===== src/rtl/ppi_pkg.sv =====
// ppi_pkg: shared definitions for the PPI port-group controller.
//   ppi_state_e - handshake FSM states (input uses IDLE/STROBED/FULL,
//                 output uses IDLE/FULL/ACKED)
//   CTRL_ADDR   - register address of the control word / BSR
//   CW_*        - bit positions inside the control word
package ppi_pkg;

  typedef enum logic [1:0] {
    ST_IDLE,
    ST_STROBED,
    ST_FULL,
    ST_ACKED
  } ppi_state_e;

  localparam logic [1:0] CTRL_ADDR = 2'b11;

  localparam int unsigned CW_MODESET = 7;
  localparam int unsigned CW_MODE    = 2;
  localparam int unsigned CW_DIR     = 1;

endpackage


===== src/rtl/ppi_edge_sync.sv =====
// ppi_edge_sync: two-flop synchroniser for an asynchronous active-low pin,
// followed by an edge detector.
//   clk  - sampling clock
//   rst  - synchronous active-high reset, presets the chain to 1 (pin idle)
//   din  - asynchronous pin
//   fall - one-cycle pulse, pin went 1->0
//   rise - one-cycle pulse, pin went 0->1
// The pulses are valid during the second cycle after the pin edge, so the
// consuming logic acts on the third rising edge.
module ppi_edge_sync (
  input  logic clk,
  input  logic rst,
  input  logic din,
  output logic fall,
  output logic rise
);

  logic s1, s2, s3;

  always_ff @(posedge clk) begin
    if (rst) begin
      s1 <= 1'b1;
      s2 <= 1'b1;
      s3 <= 1'b1;
    end else begin
      s1 <= din;
      s2 <= s1;
      s3 <= s2;
    end
  end

  assign fall = s3 & ~s2;
  assign rise = ~s3 & s2;

endmodule


===== src/rtl/ppi_group_ctrl.sv =====
// ppi_group_ctrl: one 8255-style port group (data port + handshake + control).
//   Clock, Reset     - clock and synchronous active-high reset
//   Wr, Rd, Addr, Bus- CPU write/read strobes, register address, write data
//   PortIn           - external pin inputs
//   PortOut, PortDir - output latch (0 when input) and direction (1 = output)
//   RdData           - read data, registered the cycle after Rd
//   Stb_n, Ack_n     - asynchronous strobed-mode input strobe / output ack
//   Ibf, Obf_n, Intr - input buffer full, output buffer full (low), interrupt
//   Mode             - 0 basic I/O, 1 strobed I/O
//   Ovr              - sticky overrun flag, present only with PPI_OVERRUN_FLAG_EN
module ppi_group_ctrl
  import ppi_pkg::*;
#(
  parameter int unsigned PORT_W    = 8,
  parameter logic [1:0]  PORT_ADDR = 2'b01,
  parameter int unsigned INTE_BIT  = 2
) (
  input  logic              Clock,
  input  logic              Reset,
  input  logic              Wr,
  input  logic              Rd,
  input  logic [1:0]        Addr,
  input  logic [7:0]        Bus,
  input  logic [PORT_W-1:0] PortIn,
  output logic [PORT_W-1:0] PortOut,
  output logic              PortDir,
  output logic [PORT_W-1:0] RdData,
  input  logic              Stb_n,
  input  logic              Ack_n,
  output logic              Ibf,
  output logic              Obf_n,
  output logic              Intr,
  output logic              Mode
`ifdef PPI_OVERRUN_FLAG_EN
  ,
  output logic              Ovr
`endif
);

  logic stb_fall, stb_rise, ack_fall, ack_rise;

  ppi_edge_sync u_stb_sync (
    .clk (Clock),
    .rst (Reset),
    .din (Stb_n),
    .fall(stb_fall),
    .rise(stb_rise)
  );

  ppi_edge_sync u_ack_sync (
    .clk (Clock),
    .rst (Reset),
    .din (Ack_n),
    .fall(ack_fall),
    .rise(ack_rise)
  );

  logic [PORT_W-1:0] bus_ext;

  if (PORT_W > 8) begin : g_wide
    assign bus_ext = {{(PORT_W-8){1'b0}}, Bus};
  end else begin : g_narrow
    assign bus_ext = Bus[PORT_W-1:0];
  end

  logic wr_ctrl, wr_port, rd_port, modeset, bsr_hit;

  assign wr_ctrl = Wr && (Addr == CTRL_ADDR);
  assign wr_port = Wr && (Addr == PORT_ADDR);
  assign rd_port = Rd && (Addr == PORT_ADDR);
  assign modeset = wr_ctrl && Bus[CW_MODESET];
  assign bsr_hit = wr_ctrl && !Bus[CW_MODESET] && (Bus[3:1] == 3'(INTE_BIT));

  ppi_state_e        state_q, state_d;
  logic [PORT_W-1:0] latch_q, latch_d;
  logic [PORT_W-1:0] rddata_q, rddata_d;
  logic              mode_q, mode_d;
  logic              dir_q, dir_d;
  logic              inte_q, inte_d;
  logic              ibf_q, ibf_d;
  logic              obfn_q, obfn_d;
  logic              intr_q, intr_d;
`ifdef PPI_OVERRUN_FLAG_EN
  logic              ovr_q, ovr_d;
`endif

  always_ff @(posedge Clock) begin
    if (Reset) begin
      state_q  <= ST_IDLE;
      latch_q  <= '0;
      rddata_q <= '0;
      mode_q   <= 1'b0;
      dir_q    <= 1'b0;
      inte_q   <= 1'b0;
      ibf_q    <= 1'b0;
      obfn_q   <= 1'b1;
      intr_q   <= 1'b0;
`ifdef PPI_OVERRUN_FLAG_EN
      ovr_q    <= 1'b0;
`endif
    end else begin
      state_q  <= state_d;
      latch_q  <= latch_d;
      rddata_q <= rddata_d;
      mode_q   <= mode_d;
      dir_q    <= dir_d;
      inte_q   <= inte_d;
      ibf_q    <= ibf_d;
      obfn_q   <= obfn_d;
      intr_q   <= intr_d;
`ifdef PPI_OVERRUN_FLAG_EN
      ovr_q    <= ovr_d;
`endif
    end
  end

  always_comb begin
    state_d  = state_q;
    latch_d  = latch_q;
    rddata_d = rddata_q;
    mode_d   = mode_q;
    dir_d    = dir_q;
    inte_d   = inte_q;
    ibf_d    = ibf_q;
    obfn_d   = obfn_q;
    intr_d   = intr_q;
`ifdef PPI_OVERRUN_FLAG_EN
    ovr_d    = ovr_q;
`endif

    if (modeset) begin
      // Mode set takes priority: any handshake edge in the same cycle is dropped.
      mode_d  = Bus[CW_MODE];
      dir_d   = ~Bus[CW_DIR];
      inte_d  = 1'b0;
      ibf_d   = 1'b0;
      intr_d  = 1'b0;
      obfn_d  = 1'b1;
      state_d = ST_IDLE;
      latch_d = '0;
`ifdef PPI_OVERRUN_FLAG_EN
      ovr_d   = 1'b0;
`endif
    end else begin
      if (!mode_q) begin
        if (wr_port) latch_d = bus_ext;
        if (rd_port) rddata_d = dir_q ? latch_q : PortIn;
      end else if (!dir_q) begin
        if (rd_port) rddata_d = latch_q;
        case (state_q)
          ST_IDLE: if (stb_fall) begin
            latch_d = PortIn;
            ibf_d   = 1'b1;
            state_d = ST_STROBED;
          end
          ST_STROBED: if (stb_rise) begin
            intr_d  = inte_q;
            state_d = ST_FULL;
          end
          ST_FULL: if (rd_port) begin
            ibf_d   = 1'b0;
            intr_d  = 1'b0;
            state_d = ST_IDLE;
          end
          default: state_d = ST_IDLE;
        endcase
`ifdef PPI_OVERRUN_FLAG_EN
        if (stb_fall && ibf_q) ovr_d = 1'b1;
`endif
      end else begin
        if (rd_port) rddata_d = latch_q;
        if (wr_port) begin
          latch_d = bus_ext;
          obfn_d  = 1'b0;
          intr_d  = 1'b0;
          state_d = ST_FULL;
        end else begin
          case (state_q)
            ST_FULL: if (ack_fall) begin
              obfn_d  = 1'b1;
              state_d = ST_ACKED;
            end
            ST_ACKED: if (ack_rise) begin
              intr_d  = inte_q;
              state_d = ST_IDLE;
            end
            default: ;
          endcase
        end
      end

      // BSR is applied after the handshake so a clear in the same cycle wins.
      if (bsr_hit) begin
        inte_d = Bus[0];
        if (!Bus[0]) intr_d = 1'b0;
      end
    end
  end

  assign PortOut = dir_q ? latch_q : '0;
  assign PortDir = dir_q;
  assign RdData  = rddata_q;
  assign Ibf     = ibf_q;
  assign Obf_n   = obfn_q;
  assign Intr    = intr_q;
  assign Mode    = mode_q;
`ifdef PPI_OVERRUN_FLAG_EN
  assign Ovr     = ovr_q;
`endif

endmodule


===== config.mk =====
export PLATFORM = asap7
export DESIGN_NAME = ppi_group_ctrl
export DESIGN_NICKNAME = d
export VERILOG_FILES = /design/src/rtl/ppi_pkg.sv /design/src/rtl/ppi_edge_sync.sv /design/src/rtl/ppi_group_ctrl.sv
export SDC_FILE = /design/constraint.sdc
export NUM_CORES = 1
export LEC_CHECK = 0
export BUFFER_PORTS_ARGS = -buffer_cell BUFx2_ASAP7_75t_R
export CAP_MARGIN = 20
export CORE_MARGIN = 1
export CORE_UTILIZATION = 49
export CORNER = TC
export CTS_CLUSTER_DIAMETER = 15
export CTS_CLUSTER_SIZE = 40
export DETAILED_ROUTE_END_ITERATION = 10
export MAX_ROUTING_LAYER = M5
export PLACE_DENSITY = 0.84
export SKIP_CTS_REPAIR_TIMING = 1
export SYNTH_ARGS = -nofsm -noshare
export SYNTH_HDL_FRONTEND = slang
export SYNTH_SLANG_ARGS = --single-unit

===== constraint.sdc =====
# times in ps, capacitances in fF
create_clock -name Clock -period 215 [get_ports Clock]
set_input_delay 10.75 -clock Clock [delete_from_list [all_inputs] [get_ports Clock]]
set_output_delay 10.75 -clock Clock [all_outputs]
set_load 2 [all_outputs]

Word level (Yosys, flattened, before mapping):

Index checks and enable logic that the tools add are counted.
Widths: inputs -> output; s select.

* multiplexer cells: 35
* reductions and logical operators: 17
* equality and inequality tests: 16
* bitwise operators: 11

Operators by type and width (count)
* $mux 8: 10
* $mux 1: 14
* $mux 2: 7
* $ne 3x3->1 const B: 3
* $ne 4x4->1 const B: 2
* $not 1->1: 7
* $reduce_and 7->1: 1
* $eq 2x2->1 const B: 3
* $logic_and 1x1->1: 6
* $pmux 2 s3: 1
* $reduce_bool 2->1: 3
* $reduce_and 5->1: 1
* $and 1x1->1: 4
* $eq 2x1->1 const B: 2
* $ne 2x2->1 const B: 2
* $ne 4x2->1 const B: 1
* $pmux 1 s2: 2
* $pmux 2 s2: 1
* $reduce_and 2->1: 2
* $reduce_and 4->1: 1
* $eq 3x2->1 const B: 1
* $ne 3x1->1 const B: 1
* $ne 3x2->1 const B: 1
* $logic_not 2->1: 1
* 2 further kinds: 2

* flip-flop bits (word level): 30

Logic depth before layout (Yosys ltp):

Gate-level depths: netlist (run 1).

* depth in word-level cells: 9
* depth in mapped cells: 7

Modules after synthesis:

A second synthesis (run 1) with hierarchy kept.

* cell total of the unflattened synthesis: 195
* area total of the unflattened synthesis: 25.559 sq um

Modules (own cells, without submodules)
* ppi_group_ctrl: area an instance 22.351 sq um, seq. area each 6.998 sq um, cells an instance 175, instances 1
* ppi_edge_sync: area an instance 1.604 sq um, seq. area each 0.875 sq um, cells an instance 10, instances 2

Worst setup path after synthesis (run 1):

OpenSTA, ideal clock, no wires.

* path kind: register to register
* start: reg mode_q (netlist: Mode)
* end: reg latch_q[1]
* library setup time: 6.8 ps
* stages on the path, launching flop included: 7
* arrival: 224.4 ps
* path buffers: 1
* period minus slack after synthesis: 231.2 ps
* required time: 208.2 ps
* path slack: -16.2 ps
* cells stage by stage: DFFHQNx1 > INVx5 > AND2x4 > BUFx12f > OR3x1 > AO32x1 > OA211x2

* cells in the longest elaborated chain, start to end: 2
* elaborated cells on any way between the ends: 4
* classes of those cells: eq/ne: 2; mux: 1; reduce/logical: 1

Ends and longest elaborated chain
* start: declaration: RTL line ppi_group_ctrl.sv:77 `logic mode_q, mode_d;`
* start signal: assignment: RTL line ppi_group_ctrl.sv:105 `mode_q <= mode_d;`
* $ne 3x1->1 (no line) or $ne 3x2->1 (tied branches)
* $reduce_and 2->1 (no line)
* end signal: assignment: RTL line ppi_group_ctrl.sv:103 `latch_q <= latch_d;`
* end: declaration: RTL line ppi_group_ctrl.sv:75 `logic [PORT_W-1:0] latch_q, latch_d;`

Several ways; a longest one is shown, not always the timed one.
A chain may end at the register's enable or synchronous reset.

Final worst setup path (run 1):

* start: reg dir_q (netlist: PortDir)
* end: reg state_q[0]

* cells in the longest elaborated chain, start to end: 2
* elaborated cells on any way between the ends: 8
* classes of those cells: eq/ne: 6; mux: 1; reduce/logical: 1

Ends and longest elaborated chain
* start: declaration: RTL line ppi_group_ctrl.sv:78 `logic dir_q, dir_d;`
* start signal: assignment: RTL line ppi_group_ctrl.sv:106 `dir_q <= dir_d;`
* $ne 4x2->1 (no line) (tied with other cells)
* $reduce_and 7->1 (no line)
* end signal: assignment: RTL line ppi_group_ctrl.sv:102 `state_q <= state_d;`
* end: declaration: RTL line ppi_group_ctrl.sv:74 `ppi_state_e state_q, state_d;`

Several ways; a longest one is shown, not always the timed one.

==> results.sh, run 1 <==
export IMPL_status="complete, but fails checks"
export IMPL_violations="negative setup slack"
export IMPL_cts_sinks=30
export IMPL_ios=45
export IMPL_drt_iter0_drc=70
export IMPL_ys_ff_latch=30
export IMPL_slew_viol_final=0
export IMPL_min_path_type="input port to flip-flop"
export IMPL_cap_violations=0
export IMPL_grt_ovfl_total=0
export IMPL_dr_pass1_iters=3
export IMPL_wire_per_inst_um=1.72
export IMPL_synth_ff_type="DFFHQNx1"
export IMPL_power_net_switching_mw=0.0947
export IMPL_avgSynthCellArea_um2=0.128
export IMPL_endpoint_kind="flip-flop"
export IMPL_die_h_um=9.07
export IMPL_fin_cells=328
export IMPL_rsz0062_at_grt="true"
export IMPL_path_cells="BUFx6f -> INVx4 -> BUFx6f -> OA21x2 -> AO221x1 -> AND2x2 -> AO21x2"
export IMPL_io_buffers=44
export IMPL_crit_path_start_kind="flip-flop"
export IMPL_drive_above_1_share_pct=56.5
export IMPL_htreeDepth=2
export IMPL_synth_top_cell_by_area="DFFHQNx1"
export IMPL_vias=2112
export IMPL_slew_headroom_pct=81.5
export IMPL_postRouteAntennaNets=0
export IMPL_power_density_nw_per_um2=10700
export IMPL_seqPwrFrac_pct=49.7
export IMPL_worst_pin_slew_ps=59.2
export IMPL_synth_cell_types=34
export IMPL_p_clk_share_pct=32.0
export IMPL_die_w_um=9.07
export IMPL_wl_um=564
export IMPL_grt_total_usage_pct=10.6
export IMPL_clock_latency_ps=51
export IMPL_setup_slack_ps=-7.28
export IMPL_finalPower_mw=0.356
export IMPL_yosysWarningCount=1
export IMPL_swShare_pct=26.6
export IMPL_drc=0
export IMPL_syn_instance_count=191
export IMPL_syn_nets=215
export IMPL_crit_required_ps=255
export IMPL_async_flop_share_pct=0
export IMPL_slowest_delay_ps=72
export IMPL_vias_per_cell=6.44
export IMPL_cp_arrival_ps=262
export IMPL_critical_path_class="flip-flop to flip-flop"
export IMPL_hpwl_um=393
export IMPL_dieArea_um2=82.3
export IMPL_start_util_pct=51.8
export IMPL_cp_common_cell="BUFx6f"
export IMPL_placed_cells=293
export IMPL_slowest_stage="DFFHQNx2"
export IMPL_peakVddDrop_v=0.00292
export IMPL_antenna_cells=0
export IMPL_core_um2=47.4
export IMPL_fin_crit_ps=222
export IMPL_grt_pass1_vias=1870
export IMPL_grt_first_pass_wirelength_um=827
export IMPL_fill_cells=215
export IMPL_seq_area_frac_synth_pct=35.7
export IMPL_p_int_mw=0.261
export IMPL_num_nets_final=301
export IMPL_syn_area_um2=24.5
export IMPL_cts_max_path_buffers=2
export IMPL_row_count=25
export IMPL_hold_violations=0
export IMPL_cts_made_buffers=5
export IMPL_synth_most_common_cell="DFFHQNx1"
export IMPL_netlist_area_leader_share_pct=35.7
export IMPL_max_freq_ghz=4.50
export IMPL_ys_top_cells_by_area="DFFHQNx1, OA211x2, NAND2x1"
export IMPL_clockRootBuffer="BUFx2"
export IMPL_clkSlewWorstSetupHoldPaths_ps=30
export IMPL_fin_crit_sh_pct=103
export IMPL_syn2layout_area_growth_pct=36.1
export IMPL_yosys_top_cells_count="DFFHQNx1, INVx1, OA211x2"
export IMPL_cp_max_fo=4
export IMPL_cts_tree="built"
export IMPL_path_delay_family="flip-flops"
export IMPL_worst_path_buf_inv=3
export IMPL_grt_max_degree=17
export IMPL_skew_ps=4.33
export IMPL_finish_utilization_pct=70.4
export IMPL_p_leak_nw=34.2
export IMPL_combPwrFrac_pct=18.3
export IMPL_setup_viol=20
export IMPL_gp_congestion=0.555
## power by group through the flow
stage / Combinational (mW) / Clock (mW) / Sequential [mW]
2_1_floorplan: 0.0366 / 0 / 0.183
3_3_place_gp: 0.0535 / 0 / 0.184
3_5_place_dp: 0.0540 / 0 / 0.184
4_1_cts: 0.0541 / 0.114 / 0.177
5_1_grt: 0.0677 / 0.119 / 0.177
6_report: 0.0653 / 0.114 / 0.177
## cells by family (layout without fill, tap and decap cells)
family,Yosys count,after routing,synth area share (%)
buffers and inverters,36,121,9.27
flip-flops,30,30,35.7
AND/OR/NAND/NOR,66,68,25.5
AO/OA/AOI/OAI,59,59,29.5
## per-layer routing
layer	track usage, %	routed length (um)	vias up
M7	-	0	-
M6	-	0	0
M5	3.41	22	0
M4	2.69	59	25
M3	15.1	266	162
M2	18.8	215	1078
M1	-	-	847
## placed cells by master (no fill, tap or decap), types with 9 or more instances in the layout
cell	n
NAND2x1	15
BUFx3	27
OA21x2	9
DFFHQNx1	27
AND2x2	10
BUFx2	59
OA211x2	19
INVx1	22
NOR2x1	12
## cell type report
class | instances | area [um2] | share of cell area [%]
inverter | 27 | 1.34 | 4.02
clock buffer | 8 | 0.758 | 2.27
timing repair buffer | 86 | 7.07 | 21.2
sequential | 30 | 8.79 | 26.3
multi-input combinational | 127 | 14.0 | 41.8
tap | 50 | 1.46 | 4.37
## worst reg2reg max path: cells and delay by family, from the launching register on
kind            cells  stage delay, ps
simple gates        1              20
flops               1              72
compound gates      3              70
buf+inv             3              49
## worst paths after layout
check	startpoint	endpoint	slack, ps	depth (start not counted)
worst max register to register	PortDir	state_q[0]	-7	7
worst min-delay path	PortIn[5]	RdData[5]	5	4
worst max-delay path	PortDir	state_q[0]	-7	7
worst min register to register	u_stb_sync.s1	u_stb_sync.s2	45	1
## through the flow
step / cell area (um2) / worst slack, ps / hold WS [ps] / setup TNS, ps
final: 33.4 / -7.28 / 4.73 / -60.0
after global routing: 33.4 / -10.9 / 3.48 / -170
after CTS: 30.5 / -24.0 / -22.8 / -315
after detailed placement: 29.8 / -16.5 / 37.5 / -135
after global placement: 29.8 / -12.5 / 37.0 / -96.7
after floorplan: 24.7 / -10.6 / 20.9 / -61.2
Power figures use the tool's default switching activity.
==> inputs of run 2 (changes only) <==
SETUP_SLACK_MARGIN = 5.0   (was default)
==> run 2 against run 1 <==
The flow still finishes with violations (negative setup slack). Register-to-register slack hardly changed. Non-clock buffer count did not move. Cell count stayed put. Routed wire length is 1.4% higher. Combinational power barely moved. Power is essentially flat. Maximum frequency down 0.40%. Worst hold slack got worse by 0.25 ps.
==> results.sh, run 2 (synthesis gave the netlist of run 1 again) <==
export IMPL_dieArea_um2=82.3
export IMPL_setup_viol=21
export IMPL_worst_pin_slew_ps=58.6
export IMPL_wl_um=572
export IMPL_die_h_um=9.07
export IMPL_place_area_um2=29.8
export IMPL_clockRootBuffer="BUFx2"
export IMPL_fin_crit_ps=223
export IMPL_crit_path_start_kind="flip-flop"
export IMPL_row_count=25
export IMPL_core_um2=47.4
export IMPL_critical_path_class="flip-flop to flip-flop"
export IMPL_violations="negative setup slack"
export IMPL_hold_violations=0
export IMPL_crit_required_ps=254
export IMPL_critical_path_startpoint="PortDir"
export IMPL_drt_iter0_drc=54
export IMPL_htreeDepth=2
export IMPL_rsz0062_at_grt="true"
export IMPL_preCtsSetupSlack_ps=-16.5
export IMPL_ff2ff_path_depth=7
export IMPL_drc=0
export IMPL_endpoint_kind="flip-flop"
export IMPL_clock_latency_ps=50
export IMPL_cp_max_fo=4
export IMPL_grt_total_usage_pct=10.6
export IMPL_p_leak_nw=34.3
export IMPL_fin_area_um2=33.4
export IMPL_slew_headroom_pct=81.7
export IMPL_fill_cells=217
export IMPL_fin_crit_sh_pct=104
export IMPL_skew_ps=3.66
export IMPL_cap_violations=0
export IMPL_cts_tree="built"
export IMPL_vias_per_cell=6.53
export IMPL_min_path_type="input port to flip-flop"
export IMPL_min_path_cells=4
export IMPL_r2r_start="PortDir"
export IMPL_num_nets_final=301
export IMPL_wire_per_inst_um=1.74
export IMPL_final_common_cell="BUFx2"
export IMPL_syn2layout_area_growth_pct=36.2
export IMPL_postRouteAntennaNets=0
export IMPL_cts_made_buffers=5
export IMPL_max_freq_ghz=4.48
export IMPL_dr_pass1_iters=4
export IMPL_setup_tns_final_ps=-47.8
export IMPL_status="complete, but fails checks"
export IMPL_grt_ovfl_total=0
export IMPL_die_w_um=9.07
export IMPL_peakVddDrop_v=0.00305
export IMPL_setup_slack_ps=-8.18
export IMPL_cts_max_path_buffers=2
export IMPL_io_buffers=44
export IMPL_min_from="PortIn[5]"
export IMPL_clkSlewWorstSetupHoldPaths_ps=30
export IMPL_hpwl_um=393
export IMPL_grt_pass1_vias=1870
export IMPL_mostFrequentLayoutCells="BUFx2, DFFHQNx1, BUFx3, INVx1, OA211x2"
export IMPL_ios=45
export IMPL_grt_max_degree=17
export IMPL_power_density_nw_per_um2=10700
export IMPL_cp_arrival_ps=262
export IMPL_antenna_cells=0
export IMPL_slew_viol_final=0
export IMPL_cts_sinks=30
export IMPL_drive_above_1_share_pct=56.5
export IMPL_grt_first_pass_wirelength_um=827
export IMPL_gp_congestion=0.555
export IMPL_finish_utilization_pct=70.5
export IMPL_start_util_pct=51.8
export IMPL_vias=2143
==> run 2: cell count changes in the layout (fill, tap and decap cells not counted) <==
cell / before / now
BUFx4f: 2 / 1
BUFx6f: 5 / 6
==> run 2: routing by layer <==
| layer | routed length, um | up-vias | GRT usage (%) |
|---|---|---|---|
| M2 | 198 | 1073 | 18.8 |
| M7 | 0 | - | - |
| M1 | - | 847 | - |
| M3 | 274 | 191 | 15.1 |
| M6 | 0 | 0 | - |
| M5 | 25 | 0 | 3.41 |
| M4 | 74 | 32 | 2.69 |
==> run 2: final timing paths <==
check | slack [ps] | to
hold / removal | 4 | RdData[5]
setup / recovery | -8 | state_q[0]
hold reg to reg | 45 | u_stb_sync.s2
setup reg to reg | -8 | state_q[0]
==> run 2: worst max-delay path, stage by stage (launching register included) <==
cell and delay, ps:
DFFHQNx2 72, BUFx6f 26, INVx4 7, BUFx6f 15
OA21x2 23, AO221x1 28, AND2x2 20, AO21x2 19
==> run 2: area by class of cell <==
cell class,count,area [um2],share of cell area (%)
Sequential cell,30,8.79,26.3
Clock buffer,8,0.758,2.27
Multi-Input combinational cell,127,14.0,41.8
Timing Repair Buffer,86,7.10,21.3
Tap cell,50,1.46,4.36
Inverter,27,1.34,4.02
==> run 2: stage by stage <==
stage	power [mW]	std cells	hold slack, ps
CTS	0.345	301	-22.8
global route	0.365	328	3.66
floorplan	0.220	191	20.9
finish	0.356	328	4.48
global placement	0.238	293	37.0
detailed placement	0.238	293	37.5
==> run 2: report_power, final <==
| part | internal [mW] | switching, mW |
|---|---|---|
| clock network | 0.0559 | 0.0579 |
| logic | 0.0339 | 0.0315 |
| registers | 0.172 | 0.00538 |
| total | 0.262 | 0.0948 |
==> inputs of run 3 (changes only) <==
CORE_ASPECT_RATIO = 0.75   (was default)
==> run 3 against run 2 <==
Sequential power about the same. Highest routed layer unchanged. Final area down 4.3%. Worst setup slack better by 0.44 ps. Routed wire length fell by 5.6%. First-iteration DRC count grew 1.9%. Die area grew 0.35%. Utilization down 4.0 points. Clock power barely moved. The flow still finishes with violations (negative setup slack).
==> results.sh, run 3 (synthesis gave the netlist of run 1 again) <==
export IMPL_m3_usage_pct=13.3
export IMPL_start_util_pct=51.0
export IMPL_dr_pass1_iters=4
export IMPL_violations="negative setup slack"
export IMPL_antenna_cells=0
export IMPL_hpwl_um=406
export IMPL_cap_violations=0
export IMPL_slew_viol_final=0
export IMPL_swShare_pct=26.4
export IMPL_min_path_type="input port to flip-flop"
export IMPL_fin_crit_sh_pct=104
export IMPL_cts_tree="built"
export IMPL_power_net_switching_mw=0.0926
export IMPL_setup_tns_final_ps=-68.4
export IMPL_p_leak_nw=31.8
export IMPL_syn2layout_area_growth_pct=30.4
export IMPL_preCtsSetupSlack_ps=-15.3
export IMPL_final_common_cell="BUFx2"
export IMPL_grt_pass1_vias=1815
export IMPL_grtUsagem4_pct=3.23
export IMPL_drive_above_1_share_pct=53.7
export IMPL_ff2ff_path_depth=5
export IMPL_skew_ps=3.90
export IMPL_core_um2=48.1
export IMPL_p_clk_share_pct=32.3
export IMPL_rsz0062_at_grt="true"
export IMPL_endpoint="latch_q[1]"
export IMPL_cts_sinks=30
export IMPL_peakVddDrop_v=0.00475
export IMPL_combPwrFrac_pct=17.1
export IMPL_fin_cells=312
export IMPL_drc=0
export IMPL_vias_per_cell=6.59
export IMPL_cts_made_buffers=5
export IMPL_p_int_mw=0.258
export IMPL_num_nets_final=291
export IMPL_busiest_layer="M2"
export IMPL_grt_max_degree=17
export IMPL_dieArea_um2=82.6
export IMPL_critical_path_class="flip-flop to flip-flop"
export IMPL_wire_per_inst_um=1.73
export IMPL_grt_total_usage_pct=10.3
export IMPL_setup_slack_ps=-7.74
export IMPL_gr_usage_m2_pct=20.0
export IMPL_r2r_slack_ps=-8
export IMPL_fin_area_um2=32.0
export IMPL_die_w_um=10.2
export IMPL_htreeDepth=2
export IMPL_grt_first_pass_wirelength_um=825
export IMPL_clkSlewWorstSetupHoldPaths_ps=29
export IMPL_critical_path_startpoint="PortDir"
export IMPL_fill_cells=238
export IMPL_setup_viol=14
export IMPL_r2r_start="PortDir"
export IMPL_crit_required_ps=263
export IMPL_fin_crit_ps=223
export IMPL_cts_max_path_buffers=2
export IMPL_mostFrequentLayoutCells="BUFx2, DFFHQNx1, BUFx3, INVx1, OA211x2"
export IMPL_cp_max_fo=8
export IMPL_fin_hold_ws_ps=2.79
export IMPL_grt_ovfl_total=0
export IMPL_hold_violations=0
export IMPL_ios=45
export IMPL_place_area_um2=29.9
export IMPL_seqPwrFrac_pct=50.6
export IMPL_clockRootBuffer="BUFx2"
export IMPL_io_buffers=44
export IMPL_finish_utilization_pct=66.5
export IMPL_crit_path_start_kind="flip-flop"
export IMPL_row_count=22
export IMPL_reg2reg_to="latch_q[1]"
export IMPL_clock_latency_ps=51
export IMPL_worst_pin_slew_ps=55.6
export IMPL_max_freq_ghz=4.49
export IMPL_endpoint_kind="flip-flop"
export IMPL_cp_arrival_ps=271
export IMPL_postRouteAntennaNets=0
export IMPL_vias=2057
export IMPL_slew_headroom_pct=82.6
export IMPL_gp_congestion=0.592
export IMPL_power_density_nw_per_um2=11000
export IMPL_status="complete, but fails checks"
export IMPL_die_h_um=8.13
export IMPL_finalPower_mw=0.350
export IMPL_drt_iter0_drc=55
export IMPL_placed_cells=291
export IMPL_wl_um=540
run 3: worst max-delay path, cell delays in order, from the launching register on:
cell and delay (ps):
DFFHQNx1 72, BUFx6f 31, AND2x4 23, OR3x1 29
AO32x1 29, OA211x2 35
run 3: metal layers:
| layer | share of wire (%) | wire length [um] | vias to the layer above |
|---|---|---|---|
| M7 | 0 | 0 | - |
| M4 | 15 | 79 | 31 |
| M6 | 0 | 0 | 0 |
| M3 | 42 | 229 | 164 |
| M2 | 38 | 206 | 1036 |
| M5 | 4.6 | 25 | 0 |
| M1 | - | - | 826 |
run 3: cell type report:
class	instances	area [um2]	share of cell area, %
inverter	27	1.30	4.06
sequential	30	8.78	27.5
clock buffer	8	0.758	2.37
timing repair buffer	77	6.11	19.1
tap	44	1.28	4.01
multi-input combinational	126	13.7	43.0
run 3: how the worst min path moves through the flow:
stage	startpoint	end	slack, ps	cells after the start
global placement	Ack_n	u_ack_sync.s1	37	2
floorplan	Ack_n	u_ack_sync.s1	21	1
global route	PortIn[1]	RdData[1]	0.06	4
CTS	Ack_n	u_ack_sync.s1	-22	2
finish	PortIn[5]	RdData[5]	3	4
detailed placement	Ack_n	u_ack_sync.s1	37	2
run 3: power by group through the flow:
stage / Sequential (mW) / Combinational [mW] / Clock [mW]
finish: 0.177 / 0.0600 / 0.113
global route: 0.177 / 0.0624 / 0.118
CTS: 0.177 / 0.0553 / 0.113
detailed placement: 0.184 / 0.0552 / 0
global placement: 0.184 / 0.0547 / 0
floorplan: 0.183 / 0.0366 / 0
